<file path="src/rtl/spi_arbiter_pkg.sv">
// Shared types and default sizing for the SPI requester arbiter.
package spi_arb_pkg;

    localparam int unsigned NUM_REQ_DEF     = 4;
    localparam int unsigned DATA_W_DEF      = 8;
    localparam int unsigned TIMEOUT_CYC_DEF = 64;

    typedef enum logic [1:0] {
        IDLE,
        START,
        BUSY,
        DONE
    } state_t;

endpackage

</file>
<file path="src/rtl/spi_rr_picker.sv">
// Combinational round-robin winner: first asserted request at or after rr_ptr, wrapping.
module spi_rr_picker
    import spi_arb_pkg::*;
#(
    parameter int unsigned NUM_REQ = NUM_REQ_DEF,
    localparam int unsigned IDX_W  = $clog2(NUM_REQ)
) (
    input  logic [NUM_REQ-1:0] req,
    input  logic [IDX_W-1:0]   rr_ptr,
    output logic               valid,
    output logic [IDX_W-1:0]   idx
);

    logic [IDX_W-1:0] cand;

    always_comb begin
        valid = 1'b0;
        idx   = '0;
        cand  = '0;
        for (int unsigned i = 0; i < NUM_REQ; i++) begin
            cand = IDX_W'((32'(rr_ptr) + i) % NUM_REQ);
            if (!valid && req[cand]) begin
                valid = 1'b1;
                idx   = cand;
            end
        end
    end

endmodule

</file>
<file path="src/rtl/spi_arbiter.sv">
// Shares one SPI master between NUM_REQ requesters with round-robin fairness.
// Define SPI_ARB_TIMEOUT_EN to add the BUSY watchdog and the timeout_err port.
module spi_arbiter
    import spi_arb_pkg::*;
#(
    parameter int unsigned NUM_REQ     = NUM_REQ_DEF,
    parameter int unsigned DATA_W      = DATA_W_DEF,
`ifdef SPI_ARB_TIMEOUT_EN
    parameter int unsigned TIMEOUT_CYC = TIMEOUT_CYC_DEF,
`endif
    localparam int unsigned IDX_W      = $clog2(NUM_REQ)
) (
    input  logic                      clk,
    input  logic                      rst_n,
    input  logic [NUM_REQ-1:0]        req,
    input  logic [NUM_REQ*DATA_W-1:0] req_data,
    output logic [NUM_REQ-1:0]        ack,
    output logic [DATA_W-1:0]         rsp_data,
    output logic [IDX_W-1:0]          grant_id,
    output logic                      busy,
    output logic                      spi_start,
    output logic [DATA_W-1:0]         spi_tx_data,
    input  logic [DATA_W-1:0]         spi_rx_data,
    input  logic                      spi_done,
    input  logic                      spi_ss_n,
    output logic [NUM_REQ-1:0]        slv_ss_n
`ifdef SPI_ARB_TIMEOUT_EN
    ,
    output logic                      timeout_err
`endif
);

    state_t           state;
    logic [IDX_W-1:0] rr_ptr;
    logic             pick_valid;
    logic [IDX_W-1:0] pick_idx;

`ifdef SPI_ARB_TIMEOUT_EN
    localparam int unsigned CNT_W = $clog2(TIMEOUT_CYC + 1);
    logic [CNT_W-1:0] to_cnt;
`endif

    spi_rr_picker #(
        .NUM_REQ (NUM_REQ)
    ) u_picker (
        .req    (req),
        .rr_ptr (rr_ptr),
        .valid  (pick_valid),
        .idx    (pick_idx)
    );

    always_ff @(posedge clk) begin
        if (!rst_n) begin
            state       <= IDLE;
            rr_ptr      <= '0;
            grant_id    <= '0;
            spi_tx_data <= '0;
            rsp_data    <= '0;
            ack         <= '0;
            spi_start   <= 1'b0;
`ifdef SPI_ARB_TIMEOUT_EN
            to_cnt      <= '0;
            timeout_err <= 1'b0;
`endif
        end else begin
            ack       <= '0;
            spi_start <= 1'b0;
            unique case (state)
                IDLE: begin
                    if (pick_valid) begin
                        grant_id    <= pick_idx;
                        spi_tx_data <= req_data[32'(pick_idx)*DATA_W +: DATA_W];
                        spi_start   <= 1'b1;
                        state       <= START;
                    end
                end
                START: begin
`ifdef SPI_ARB_TIMEOUT_EN
                    to_cnt <= '0;
`endif
                    state  <= BUSY;
                end
                BUSY: begin
                    // ack is registered here so it is high exactly during DONE
                    if (spi_done) begin
                        rsp_data       <= spi_rx_data;
                        ack[grant_id]  <= 1'b1;
                        state          <= DONE;
                    end
`ifdef SPI_ARB_TIMEOUT_EN
                    else if (to_cnt == CNT_W'(TIMEOUT_CYC - 1)) begin
                        rsp_data       <= '1;
                        ack[grant_id]  <= 1'b1;
                        timeout_err    <= 1'b1;
                        state          <= DONE;
                    end else begin
                        to_cnt <= to_cnt + 1'b1;
                    end
`endif
                end
                DONE: begin
                    rr_ptr <= IDX_W'((32'(grant_id) + 1) % NUM_REQ);
                    state  <= IDLE;
                end
            endcase
        end
    end

    assign busy = (state != IDLE);

    always_comb begin
        slv_ss_n = '1;
        if (state != IDLE) begin
            slv_ss_n[grant_id] = spi_ss_n;
        end
    end

endmodule

</file>
<file path="config.mk">
export PLATFORM = ihp-sg13g2
export DESIGN_NAME = spi_arbiter
export DESIGN_NICKNAME = d
export VERILOG_FILES = /design/src/rtl/spi_arbiter_pkg.sv /design/src/rtl/spi_rr_picker.sv /design/src/rtl/spi_arbiter.sv
export SDC_FILE = /design/constraint.sdc
export NUM_CORES = 1
export LEC_CHECK = 0
export ABC_AREA = 0
export CORE_MARGIN = 25
export CORE_UTILIZATION = 40
export DETAILED_ROUTE_END_ITERATION = 10
export DONT_BUFFER_PORTS = 1
export GPL_ROUTABILITY_DRIVEN = 0
export HOLD_SLACK_MARGIN = 0.12
export SLEW_MARGIN = 20
export SYNTH_ARGS = -nofsm -noshare
export SYNTH_HDL_FRONTEND = slang
export SYNTH_SLANG_ARGS = --single-unit
</file>
<file path="constraint.sdc">
create_clock -name clk -period 1.9 [get_ports clk]
set_clock_uncertainty 0.15 [all_clocks]
set_input_delay 0.475 -clock clk [delete_from_list [all_inputs] [get_ports clk]]
set_output_delay 0.475 -clock clk [all_outputs]
set_load 0.02 [all_outputs]
</file>
[Yosys cells after proc, flatten, opt, wreduce, memory -nomap -nowiden]
Cells that the tools add are included.
Storage, ports and cells
  register bits: 27
  input bits: 48
  output and inout bits: 28
Operators by class
  eq/ne operators: 5
  add/subtract/negate cells: 4
  reduce and logical (&&, ||, !) cells: 14
  multiplexer cells: 23
  bitwise logic cells: 2
  $lt $le $gt $ge: 6
  shift-type cells: 1
Operators by type and width (number)
  32-bit by 6-bit indexed part select with 8-bit output: 1
  2-bit by 3-bit less-than comparator with 1-bit output (second input constant): 5
  2-bit two-way mux: 6
  1-bit two-way mux: 10
  1-bit binary-select mux with 2-bit select: 4
  2-bit one-hot mux with 4 select lines: 1
  2-bit AND reduction: 4
  2-bit by 1-bit adder with 2-bit output (second input constant): 2
  2-bit adder (second input constant): 2
  2-bit == test (second input constant): 2
  1-bit logical AND: 4
  4-bit two-way mux: 1
  2-bit != test (second input constant): 2
  4-bit inverter: 1
  4-bit OR: 1
  1-bit logical NOT: 3
  3-bit AND reduction: 1
  1-bit demux with 2-bit select: 1
  2-bit by 1-bit == test with 1-bit output (second input constant): 1
  2-bit by 1-bit greater-or-equal comparator with 1-bit output (second input constant): 1
  2-bit logical NOT: 1
  2-bit nonzero test: 1

[Depth between registers and ports, before layout]
Gate-level depths: netlist (run 1).
  depth in word-level cells: 14
  gate-level depth with buffers: 9
  mapped depth without buffers: 8

[Hierarchy]
A second synthesis (run 1) with hierarchy kept.
Second synthesis, totals
  cell total of the unflattened synthesis: 133
  area, all modules: 2610.9 µm²
By module, submodules not included
  spi_arbiter: cells an instance 119, area an instance 2474.8 µm², sequential area each 1322.7 µm², instances 1
  spi_rr_picker: cells an instance 14, area an instance 136.1 µm², sequential area each 0.0 µm², instances 1

[Worst setup path before layout (run 1)]
Ideal clock, no wire load.
  path kind: input-to-reg
  start point: in req[0]
  end point: reg spi_tx_data[7]
  setup time: 0.116 ns
  path slack: 0.336 ns
  buffers on the path: 1
  stages on the path: 6
  required time: 1.634 ns
  data arrival time: 1.298 ns
  cell sequence: nor2b_2 -> nor4_2 -> buf_8 -> o21ai_1 -> a221oi_1 -> or3_1
Between the ends
  cells in the longest elaborated chain, start to end: 13
  elaborated cells between the ends (all ways): 24
Ends and longest elaborated chain
  start: declaration: line spi_arbiter.sv:15  | input logic [NUM_REQ-1:0] req,
  1-bit binary-select mux with 2-bit select: line spi_rr_picker.sv:22  | if (!valid && req[cand]) begin
  1-bit two-way mux (implied by the code): line spi_rr_picker.sv:22
  1-bit two-way mux: line spi_rr_picker.sv:22
  1-bit logical NOT: line spi_rr_picker.sv:22
  1-bit logical AND: line spi_rr_picker.sv:22
  1-bit two-way mux: line spi_rr_picker.sv:22
  1-bit logical NOT: line spi_rr_picker.sv:22
  1-bit logical AND: line spi_rr_picker.sv:22
  1-bit two-way mux: line spi_rr_picker.sv:22
  1-bit logical NOT: line spi_rr_picker.sv:22
  1-bit logical AND: line spi_rr_picker.sv:22
  2-bit two-way mux or 1-bit two-way mux (tied branches): line spi_rr_picker.sv:22
  32-bit by 6-bit indexed part select with 8-bit output or 2-bit AND reduction (tied branches)
  end signal: assignment: line spi_arbiter.sv:72  | spi_tx_data <= req_data[32'(pick_idx)*DATA_W +: DATA_W];
  end: declaration: line spi_arbiter.sv:22  | output logic [DATA_W-1:0] spi_tx_data,
Parallel ways exist; a longest one is shown, timed or not. The select of a mux whose other input is x is not followed.
A chain may end at the register's enable or synchronous reset.

[Worst setup path in the final report (run 1)]
  start point: reg state[0]
  end point: reg spi_tx_data[4]
Between the ends
  cells in the longest elaborated chain, start to end: 2
Ends and longest elaborated chain
  start: declaration: line spi_arbiter.sv:33  | state_t state;
  start signal: assignment: line spi_arbiter.sv:54  | state <= IDLE;
  start signal: assignment: line spi_arbiter.sv:74  | state <= START;
  start signal: assignment: line spi_arbiter.sv:81  | state <= BUSY;
  2-bit logical NOT: line spi_arbiter.sv:68  | unique case (state)
  2-bit AND reduction (no line)
No other way between the ends.

==> out/metrics.csv, run 1 <==
stage,metric,value,unit
layout,final_cells,212,
detailed_routing,first_pass_iters,4,
global_routing,grt.total_usage,4.96,%
sta,drv_fanout,0,
floorplan,die_area,18400,um^2
clock_tree,postCtsSetupBuffers,0,
sta,setup_ws,294,ps
clock_tree,clk_latency,190,ps
power_and_ir_drop,peakVddDrop,3.31,mV
sta,grt_setup_unrepaired,false,
worst_setup_path,cp-end-kind,flop,
clock_tree,cts_resized,0,
logic_synthesis,synth_cells,178,
power_and_ir_drop,p_seq_share,69.0,%
global_routing,grt-ovfl-total,0,
layout,nets,261,
worst_setup_path,cp_slowest_cell,nand4_1,
layout,drive_above_1_share,6.60,%
worst_setup_path,path_class,reg -> reg,
power_and_ir_drop,p_sw,294,uW
layout,stdcell_area,3140,um^2
sta,hold_viol,0,
layout,area_growth,6.66,%
power_and_ir_drop,pwr-share-comb,14.7,%
layout,num_antenna_cells,0,
power_and_ir_drop,p_int,1030,uW
clock_tree,cts_tree,done,
logic_synthesis,yosysWarningCount,1,
detailed_routing,route.detailed.drc,0,
detailed_routing,drtAntennaViolNets,0,
sta,finalCriticalPeriod,1610,ps
worst_hold_path,hp-class,reg -> reg,
worst_setup_path,cp-start-kind,flop,
logic_synthesis,ys_ff_latch,27,
logic_synthesis,synth_area_per_cell,16.5,um^2
placed_design,dpl.hpwl,5650,um
placed_design,place_inst,206,
logic_synthesis,synth_area_leader_cell,dfrbpq_1,
power_and_ir_drop,p_leak,0.254,uW
sta,tns,0,ps
worst_setup_path,crit_chain,"nor2_2, inv_2, nor2_2, nand2_2, inv_2, nand4_1, a21oi_1, or3_1",
worst_setup_path,cp_num_buf_inv,2,
clock_tree,cts_buffer_depth,2,
floorplan,io_pins,76,
placed_design,port_buffers,0,
logic_synthesis,synthDominantCellAreaShare,45.0,%
logic_synthesis,yosysSeqAreaShare,45.0,%
floorplan,start_util,41.6,%
clock_tree,clkTransAtPathRegs,50,ps
detailed_routing,wirelength,6700,um
detailed_routing,vias,1315,
floorplan,tapCellCount,0,
placed_design,post_dp_cell_area,3060,um^2
global_routing,first_global_vias,1349,
clock_tree,cts_hold_buf,0,
floorplan,die_y,136,um
detailed_routing,wire_per_inst,31.6,um
sta,fmax,0.623,GHz
placed_design,preCtsSetupSlack,189,ps
worst_setup_path,cpLargestDelayFamily,simple AND/OR/NAND/NOR gates,
logic_synthesis,synth_area_leaders,"dfrbpq_1 (45%), o21ai_1 (6.5%), nand3_1 (5.2%)",
power_and_ir_drop,p_sw_share,22.1,%
clock_tree,cts_made_buffers,5,
global_routing,grt_pass1_wl,9660,um
logic_synthesis,syn_area,2940,um^2
worst_setup_path,cp.arrival,1530,ps
worst_setup_path,critPathRequiredTime,1830,ps
detailed_routing,viasPerCell,6.20,
clock_tree,htreeDepth,2,
worst_setup_path,r2r_setup_slack,290,ps
sta,finalMaxSlewViolations,0,
power_and_ir_drop,total_power,1330,uW
clock_tree,clkSinkCount,27,
logic_synthesis,ys.flop_type,dfrbpq_1,
worst_setup_path,max_stage_delay,400,ps
logic_synthesis,synth_cell_types,30,
global_routing,grt_antenna_before_repair,0,
power_and_ir_drop,power_frac_clock,16.3,%
power_and_ir_drop,powerDensity,424,nW/um^2
flow_run,maxCapViolations,0,
sta,slew_headroom,81.5,%
sta,worstMarginPinSlew,464,ps
sta,period_share,84.5,%
layout,layout_common_cells,"dfrbpq_1 (27), tiehi (27), o21ai_1 (21)",
worst_setup_path,critPathMaxFanout,8,
status,status,finished clean,
floorplan,core,7070,um^2
floorplan,fp.dieW,136,um
floorplan,rows,22,
global_routing,grt_max_degree,14,
clock_tree,clockRootBuffer,buf_4,
sta,finalSetupViolCount,0,
detailed_routing,drtIter0Drc,86,
==> path summary, 6_finish.rpt <==
check,start,cells past startpoint,endpoint
max,state[0],8,spi_tx_data[4]
min,grant_id[0],1,ack[0]
max reg2reg,state[0],8,spi_tx_data[4]
min reg2reg,grant_id[0],1,ack[0]
==> power by group through the flow <==
stage | sequential, uW | combinational (uW) | clock, uW
2_1_floorplan | 916 | 169 | 0
3_3_place_gp | 932 | 195 | 0
4_1_cts | 922 | 196 | 226
3_5_place_dp | 933 | 195 | 0
6_report | 917 | 195 | 217
5_1_grt | 926 | 221 | 245
==> stage by stage <==
step                      utilization, %  hold WS, ps
after floorplan                        -          168
after global placement              43.3          178
after detailed placement            43.3          181
after CTS                           44.4          193
after global routing                44.4          202
final                               44.4          197
==> cell type report <==
cell class | instances | area [um^2]
fillers | 443 | 3930
multi-input cells | 132 | 1400
flip-flops and latches | 27 | 1320
tie cells | 27 | 196
repair buffers | 14 | 102
clock buffers | 5 | 72.6
inverters | 6 | 36.3
clock inverters | 1 | 5.44
==> cell families after synthesis <==
family,Yosys count,share of synthesized area [%]
AO/OA/AOI/OAI,44,15.2
flip-flops,27,45.0
buffers and inverters,18,7.09
multiplexers,8,4.94
AND/OR/NAND/NOR,79,27.1
other,1,0.247
XOR/XNOR,1,0.494
==> synthesized netlist by cell type (4+ instances only) <==
master / count
buf_4: 5
inv_1: 4
and2_1: 16
mux2_1: 8
or3_1: 8
buf_1: 4
nor2_1: 8
nand2b_1: 6
o21ai_1: 21
a21oi_1: 14
nand3_1: 17
dfrbpq_1: 27
a221oi_1: 8
==> per-layer routing <==
metal   routed length (um)  track usage (%)  vias to the layer above
Metal5                   0                0                        -
Metal2                3610             12.1                      600
Metal4                  65                0                        0
Metal3                3020             8.17                       15
Metal1                   -                -                      700
==> worst reg2reg max path: cells and delay by family (launching register included) <==
kind	cells	stage delay [ps]
simple gates	5	830
flops	1	210
compound gates	1	160
buf+inv	2	140
==> flip-flops by register name, indices dropped and copies added, names as in the netlist <==
name         cells
state            2
rsp_data         8
grant_id         2
spi_start        1
ack              4
spi_tx_data      8
rr_ptr           2
Power figures use the tool's default switching activity.
==> run 2, diff against run 1 <==
==> constraint.sdc (replaced) <==
create_clock -name clk -period 1.6 [get_ports clk]
set_clock_uncertainty 0.15 [all_clocks]
set_input_delay 0.4 -clock clk [delete_from_list [all_inputs] [get_ports clk]]
set_output_delay 0.4 -clock clk [all_outputs]
set_load 0.02 [all_outputs]
==> run 2 against run 1 <==
Compared with the run above:
- largest cell class unchanged
- clock power rose by 21%
- register-to-register slack got worse by 70 ps
- worst hold slack got worse by 65 ps
- non-clock buffer count rose by 5
- clock-buffer cell count did not move
==> out/metrics.csv, run 2 (same netlist as run 1, synthesis figures left out) <==
stage,metric,value,unit,change
worst_setup_path,r2r_setup_slack,220,ps,was 290 ps
power_and_ir_drop,p_seq_share,68.3,%,was 69.0%
global_routing,grt_pass1_wl,10000,um,was 9660 um
clock_tree,htreeDepth,2,,unchanged
placed_design,preCtsSetupSlack,19.5,ps,was 189 ps
worst_setup_path,cp-end-kind,primary output,,was flop
global_routing,grt_max_degree,14,,unchanged
worst_setup_path,critPathMaxFanout,6,,was 8
layout,area_growth,8.76,%,was 6.66%
global_routing,grt_antenna_before_repair,0,,unchanged
power_and_ir_drop,power_frac_clock,16.4,%,was 16.3%
power_and_ir_drop,p_leak,0.249,uW,was 0.254 uW
clock_tree,clockRootBuffer,buf_4,,unchanged
floorplan,io_pins,76,,unchanged
detailed_routing,viasPerCell,6.04,,was 6.20
worst_setup_path,r2r_start,rr_ptr[0],,was state[0]
sta,finalCriticalPeriod,1500,ps,
worst_setup_path,cp.arrival,950,ps,was 1530 ps
sta,tns,0,ps,unchanged
layout,n_fill_cell,450,,was 443
global_routing,grt.total_usage,5.09,%,was 4.96%
power_and_ir_drop,powerDensity,501,nW/um^2,was 424 nW/um^2
power_and_ir_drop,peakVddDrop,2.09,mV,was 3.31 mV
layout,drive_above_1_share,10.1,%,was 6.60%
worst_setup_path,cp_slowest_cell,dfrbpq_1,,was nand4_1
clock_tree,cts_buffer_depth,2,,unchanged
floorplan,die_y,136,um,unchanged
sta,drv_fanout,0,,unchanged
layout,layout_common_cells,"dfrbpq_1 (27), tiehi (27), o21ai_1 (21)",,unchanged
global_routing,first_global_vias,1393,,"was 1,349"
sta,worstMarginPinSlew,277,ps,was 464 ps
placed_design,port_buffers,0,,unchanged
worst_setup_path,cp-start-kind,flop,,unchanged
power_and_ir_drop,p_int,1240,uW,was 1030 uW
clock_tree,cts_tree,done,,unchanged
floorplan,core,7070,um^2,unchanged
flow_run,maxCapViolations,0,,unchanged
sta,finalMaxSlewViolations,0,,unchanged
sta,period_share,93.7,%,
power_and_ir_drop,pwr-share-comb,15.3,%,was 14.7%
power_and_ir_drop,p_sw_share,22.5,%,was 22.1%
worst_setup_path,critPathRequiredTime,1050,ps,was 1830 ps
power_and_ir_drop,p_sw,361,uW,was 294 uW
worst_setup_path,max_stage_delay,230,ps,was 400 ps
floorplan,die_area,18400,um^2,unchanged
clock_tree,cts_made_buffers,5,,unchanged
detailed_routing,route.detailed.drc,0,,unchanged
floorplan,rows,22,,unchanged
clock_tree,cts_hold_buf,0,,unchanged
sta,setup_ws,101,ps,was 294 ps
floorplan,tapCellCount,0,,unchanged
worst_hold_path,hp-class,in -> reg,,was reg -> reg
detailed_routing,wirelength,6810,um,was 6700 um
worst_hold_path,hold_depth,2,,was 1
detailed_routing,first_pass_iters,4,,unchanged
worst_setup_path,worstRegToRegCells,6,,was 8
worst_setup_path,path_class,reg -> out,,was reg -> reg
clock_tree,clk_latency,190,ps,about the same
layout,nets,266,,was 261
clock_tree,clkSinkCount,27,,unchanged
worst_setup_path,r2r-end,spi_tx_data[4],,unchanged
sta,slew_headroom,88.9,%,was 81.5%
global_routing,grt-ovfl-total,0,,unchanged
sta,grt_setup_unrepaired,false,,unchanged
sta,hold_viol,0,,unchanged
detailed_routing,wire_per_inst,31.4,um,was 31.6 um
detailed_routing,drtIter0Drc,73,,was 86
worst_setup_path,crit_start,state[0],,unchanged
status,status,finished clean,,unchanged
worst_setup_path,crit_chain,"nor2_2, inv_2, buf_2, nand4_1, buf_1",,"was nor2_2, inv_2, nor2_2, nand2_2, inv_2, nand4_1, a21oi_1, or3_1"
worst_hold_path,min_delay_worst_endpoint,spi_start,,was ack[0]
floorplan,start_util,41.6,%,unchanged
worst_hold_path,hp-start,rst_n,,was grant_id[0]
clock_tree,clkTransAtPathRegs,50,ps,about the same
layout,top_regs,"rsp_data x8, spi_tx_data x8, ack x4",,unchanged
sta,fmax,0.667,GHz,
placed_design,dpl.hpwl,5720,um,was 5650 um
detailed_routing,vias,1310,,"was 1,315"
sta,finalSetupViolCount,0,,unchanged
detailed_routing,drtAntennaViolNets,0,,unchanged
layout,multiInputGateArea,1400,um^2,unchanged
sta,fin_hold_ws,132,ps,was 197 ps
layout,num_antenna_cells,0,,unchanged
floorplan,fp.dieW,136,um,unchanged
layout,seq_area,1320,um^2,unchanged
## run 2: area by class of cell
cell class | instances | share of cell area [%]
sequential | 27 | 41.4
clock inverter | 1 | 0.170
tie | 27 | 6.13
timing repair buffer | 19 | 5.10
clock buffer | 5 | 2.27
inverter | 6 | 1.13
multi-input combinational | 132 | 43.8
## run 2: critical path, delay by kind of cell, from the launching register on
family	cells	cell delay, ps
AND/OR/NAND/NOR	2	200
buffers and inverters	3	320
flip-flops	1	230
## run 2: power groups by stage
stage / Combinational, uW / Clock, uW / Sequential, uW
3_5_place_dp: 242 / 0 / 1110
6_report: 245 / 263 / 1090
3_3_place_gp: 241 / 0 / 1110
5_1_grt: 277 / 294 / 1100
2_1_floorplan: 201 / 0 / 1090
4_1_cts: 244 / 272 / 1100
## run 2: metal layers
metal | global-route usage [%] | vias up | part of all wire (%) | wire length, um
Metal1 | - | 712 | - | -
Metal2 | 12.6 | 590 | 55 | 3730
Metal3 | 8.24 | 8 | 44 | 3030
Metal4 | 0 | 0 | 0.69 | 47
Metal5 | 0 | - | 0 | 0
## run 2: how the worst max path moves through the flow
stage                                 to  cells past startpoint
final                        slv_ss_n[3]                      5
after global routing         slv_ss_n[3]                      5
after CTS                    slv_ss_n[3]                      5
after detailed placement  spi_tx_data[7]                      7
after global placement    spi_tx_data[4]                      6
after floorplan           spi_tx_data[7]                      6
## run 2: stage by stage
step           instance area [um^2]  instances  total power [uW]  utilization [%]
2_1_floorplan                  3130        204              1290                -
3_3_place_gp                   3100        210              1350             43.9
3_5_place_dp                   3100        210              1350             43.9
4_1_cts                        3180        216              1610             45.0
5_1_grt                        3200        217              1670             45.3
6_report                       3200        217              1600             45.3
## run 2: timing repair
| item | 4_1_cts | 5_1_grt |
|---|---|---|
| setup endpoints to repair | 0 | 6 |
| setup buffers | 0 | 1 |
| gates resized for setup | 0 | 1 |
| hold endpoints to repair | 0 | 0 |
==> run 3, diff against run 2 <==
--- a/config.mk
+++ b/config.mk
@@ -15,4 +15,5 @@
 export SLEW_MARGIN = 20
 export SYNTH_ARGS = -nofsm -noshare
 export SYNTH_HDL_FRONTEND = slang
+export SYNTH_HIERARCHICAL = 1
 export SYNTH_SLANG_ARGS = --single-unit
==> run 3 against run 2 <==
Compared with the run above:
- sequential cell count unchanged
- critical path type unchanged
- maximum frequency increased by 3.6%
- highest routed layer unchanged
- setup slack improved by 52 ps
- clock power decreased by 4%
- synthesized cell count decreased by 25%
- first-iteration DRC count decreased by 12%
- global-route usage decreased by 0.47 points
- largest power group unchanged
- core utilization increased by 2.4 points
==> out/metrics.csv, run 3 <==
stage,metric,value,unit,change
layout,drive_above_1_share,5.95,%,was 10.1%
power_and_ir_drop,p_leak,0.208,uW,was 0.249 uW
power_and_ir_drop,p_sw,359,uW,was 361 uW
sta,hold_viol,0,,unchanged
worst_setup_path,critPathMaxFanout,8,,was 6
power_and_ir_drop,peakVddDrop,3.11,mV,was 2.09 mV
worst_hold_path,hp-class,in -> reg,,unchanged
sta,worstMarginPinSlew,254,ps,was 277 ps
floorplan,rows,20,,was 22
logic_synthesis,ys.flop_type,dfrbpq_1,,unchanged
detailed_routing,drtIter0Drc,64,,was 73
sta,period_share,90.4,%,was 93.7%
clock_tree,cts_buffer_depth,2,,unchanged
worst_setup_path,critPathRequiredTime,1050,ps,about the same
power_and_ir_drop,pwr-share-comb,17.2,%,was 15.3%
logic_synthesis,synth_area_leader_cell,dfrbpq_1,,unchanged
sta,finalCriticalPeriod,1450,ps,was 1500 ps
sta,grt_setup_unrepaired,false,,unchanged
layout,fin_util,47.7,%,was 45.3%
floorplan,die_area,17100,um^2,"was 18,400 um^2"
power_and_ir_drop,total_power,1630,uW,was 1600 uW
clock_tree,clkSinkCount,27,,unchanged
floorplan,fp.dieW,131,um,was 136 um
floorplan,tapCellCount,0,,unchanged
clock_tree,clk_latency,190,ps,about the same
global_routing,busiest_layer,Metal2,,unchanged
layout,n_fill_cell,366,,was 450
logic_synthesis,synthDominantCellAreaShare,50.7,%,was 45.0%
global_routing,grt_util_metal4,0,%,unchanged
worst_setup_path,cp.arrival,900,ps,was 950 ps
logic_synthesis,synth_cell_types,24,,was 30
sta,tns,0,ps,unchanged
logic_synthesis,synth_area_leaders,"dfrbpq_1 (51%), mux4_1 (12%), mux2_1 (6.9%)",,"was dfrbpq_1 (45%), o21ai_1 (6.5%), nand3_1 (5.2%)"
worst_setup_path,cp-end-kind,primary output,,unchanged
layout,area_growth,10.7,%,was 8.76%
floorplan,start_util,43.1,%,was 41.6%
placed_design,port_buffers,0,,unchanged
worst_setup_path,cp-start-kind,flop,,unchanged
floorplan,die_y,131,um,was 136 um
logic_synthesis,synth_area_per_cell,19.6,um^2,was 16.5 um^2
clock_tree,cts_tree,done,,unchanged
sta,drv_fanout,0,,unchanged
detailed_routing,drtAntennaViolNets,0,,unchanged
status,status,finished clean,,unchanged
power_and_ir_drop,p_int,1280,uW,was 1240 uW
sta,setup_ws,153,ps,was 101 ps
global_routing,grt_pass1_wl,8440,um,"was 10,000 um"
flow_run,maxCapViolations,0,,unchanged
detailed_routing,wirelength,5580,um,was 6810 um
power_and_ir_drop,power_frac_clock,15.4,%,was 16.4%
global_routing,grt.metal2_usage,10.7,%,was 12.6%
worst_setup_path,path_class,reg -> out,,unchanged
sta,finalSetupViolCount,0,,unchanged
layout,num_antenna_cells,0,,unchanged
global_routing,grt.total_usage,4.62,%,was 5.09%
logic_synthesis,synth_common_cells,"dfrbpq_1 (27), a21oi_1 (16), nand3_1 (14), o21ai_1 (11)",,"was dfrbpq_1 (27), o21ai_1 (21), nand3_1 (17), and2_1 (16), a21oi_1 (14)"
global_routing,gr-usage-metal3,8.05,%,was 8.24%
logic_synthesis,yosysSeqAreaShare,50.7,%,was 45.0%
clock_tree,htreeDepth,2,,unchanged
clock_tree,clkTransAtPathRegs,50,ps,about the same
layout,layout_common_cells,"dfrbpq_1 (27), tiehi (27), a21oi_1 (16)",,"was dfrbpq_1 (27), tiehi (27), o21ai_1 (21)"
global_routing,first_global_vias,1119,,"was 1,393"
global_routing,grt_max_degree,11,,was 14
detailed_routing,route.detailed.drc,0,,unchanged
logic_synthesis,ys_ff_latch,27,,unchanged
logic_synthesis,synth_cells,133,,was 178
logic_synthesis,syn_area,2610,um^2,was 2940 um^2
sta,fmax,0.691,GHz,was 0.667 GHz
logic_synthesis,yosysWarningCount,4,,was 1
floorplan,core,6060,um^2,was 7070 um^2
detailed_routing,first_pass_iters,4,,unchanged
sta,slew_headroom,89.9,%,was 88.9%
floorplan,io_pins,76,,unchanged
detailed_routing,wire_per_inst,33.2,um,was 31.4 um
logic_synthesis,yosysMostFrequentCell,dfrbpq_1,,unchanged
clock_tree,clockRootBuffer,buf_4,,unchanged
layout,nets,217,,was 266
placed_design,dpl.hpwl,4900,um,was 5720 um
power_and_ir_drop,powerDensity,566,nW/um^2,was 501 nW/um^2
power_and_ir_drop,p_sw_share,21.9,%,was 22.5%
global_routing,grt-ovfl-total,0,,unchanged
global_routing,grt_antenna_before_repair,0,,unchanged
detailed_routing,vias,1028,,"was 1,310"
clock_tree,cts_made_buffers,5,,unchanged
power_and_ir_drop,p_seq_share,67.4,%,was 68.3%
detailed_routing,viasPerCell,6.12,,was 6.04
worst_setup_path,r2r_setup_slack,180,ps,was 220 ps
layout,top_regs,"rsp_data x8, spi_tx_data x8, ack x4",,unchanged
sta,finalMaxSlewViolations,0,,unchanged
placed_design,preCtsSetupSlack,33.9,ps,was 19.5 ps
==> run 3: metrics by stage <==
| step | instances | hold WS [ps] | instance area (um^2) |
|---|---|---|---|
| 2_1_floorplan | 159 | 160 | 2800 |
| 3_3_place_gp | 161 | 184 | 2800 |
| 3_5_place_dp | 161 | 205 | 2800 |
| 4_1_cts | 167 | 138 | 2880 |
| 5_1_grt | 168 | 127 | 2890 |
| 6_report | 168 | 140 | 2890 |
==> run 3: timing repair <==
item	in CTS	in global routing
endpoints found under the setup margin	0	10
gates resized for setup	0	1
hold buffers	0	0
setup buffers	0	1
==> run 3: power groups by stage <==
stage          logic, uW  clock network [uW]  registers [uW]
4_1_cts              282                 261            1110
5_1_grt              318                 285            1110
3_5_place_dp         280                   0            1120
2_1_floorplan        247                   0            1100
3_3_place_gp         276                   0            1120
6_report             282                 252            1100
==> run 3: final timing paths <==
| check | startpoint | to | cells past startpoint |
|---|---|---|---|
| min reg2reg | rr_ptr[1] | rr_ptr[1] | 2 |
| max reg2reg | rr_ptr[1] | spi_tx_data[2] | 7 |
| max | grant_id[0] | slv_ss_n[0] | 2 |
| min | rst_n | rsp_data[5] | 1 |
==> run 3: routing by layer <==
| metal | share of wire [%] | wire length, um |
|---|---|---|
| Metal5 | 0 | 0 |
| Metal3 | 52 | 2900 |
| Metal2 | 47 | 2610 |
| Metal4 | 1.3 | 75 |
==> run 3: cell families after synthesis <==
group / share of synthesized area (%)
DFF: 50.7
other: 0.278
buffers and inverters: 5.14
AOI/OAI and AO/OA: 9.94
muxes: 18.6
xor gates and xnor gates: 1.11
and+or+nand+nor: 14.2
==> run 3: final cells by class <==
type	count	area [um^2]	area share [%]
tie	27	196	6.78
timing repair buffer	11	99.8	3.45
sequential	27	1320	45.8
clock buffer	5	72.6	2.51
inverter	8	43.5	1.51
multi-input combinational	89	1150	39.8
clock inverter	1	5.44	0.188
==> run 3: critical path: stages (launching register included) <==
cell and delay [ps]:
dfrbpq_1 300, inv_1 150, nand3_1 250
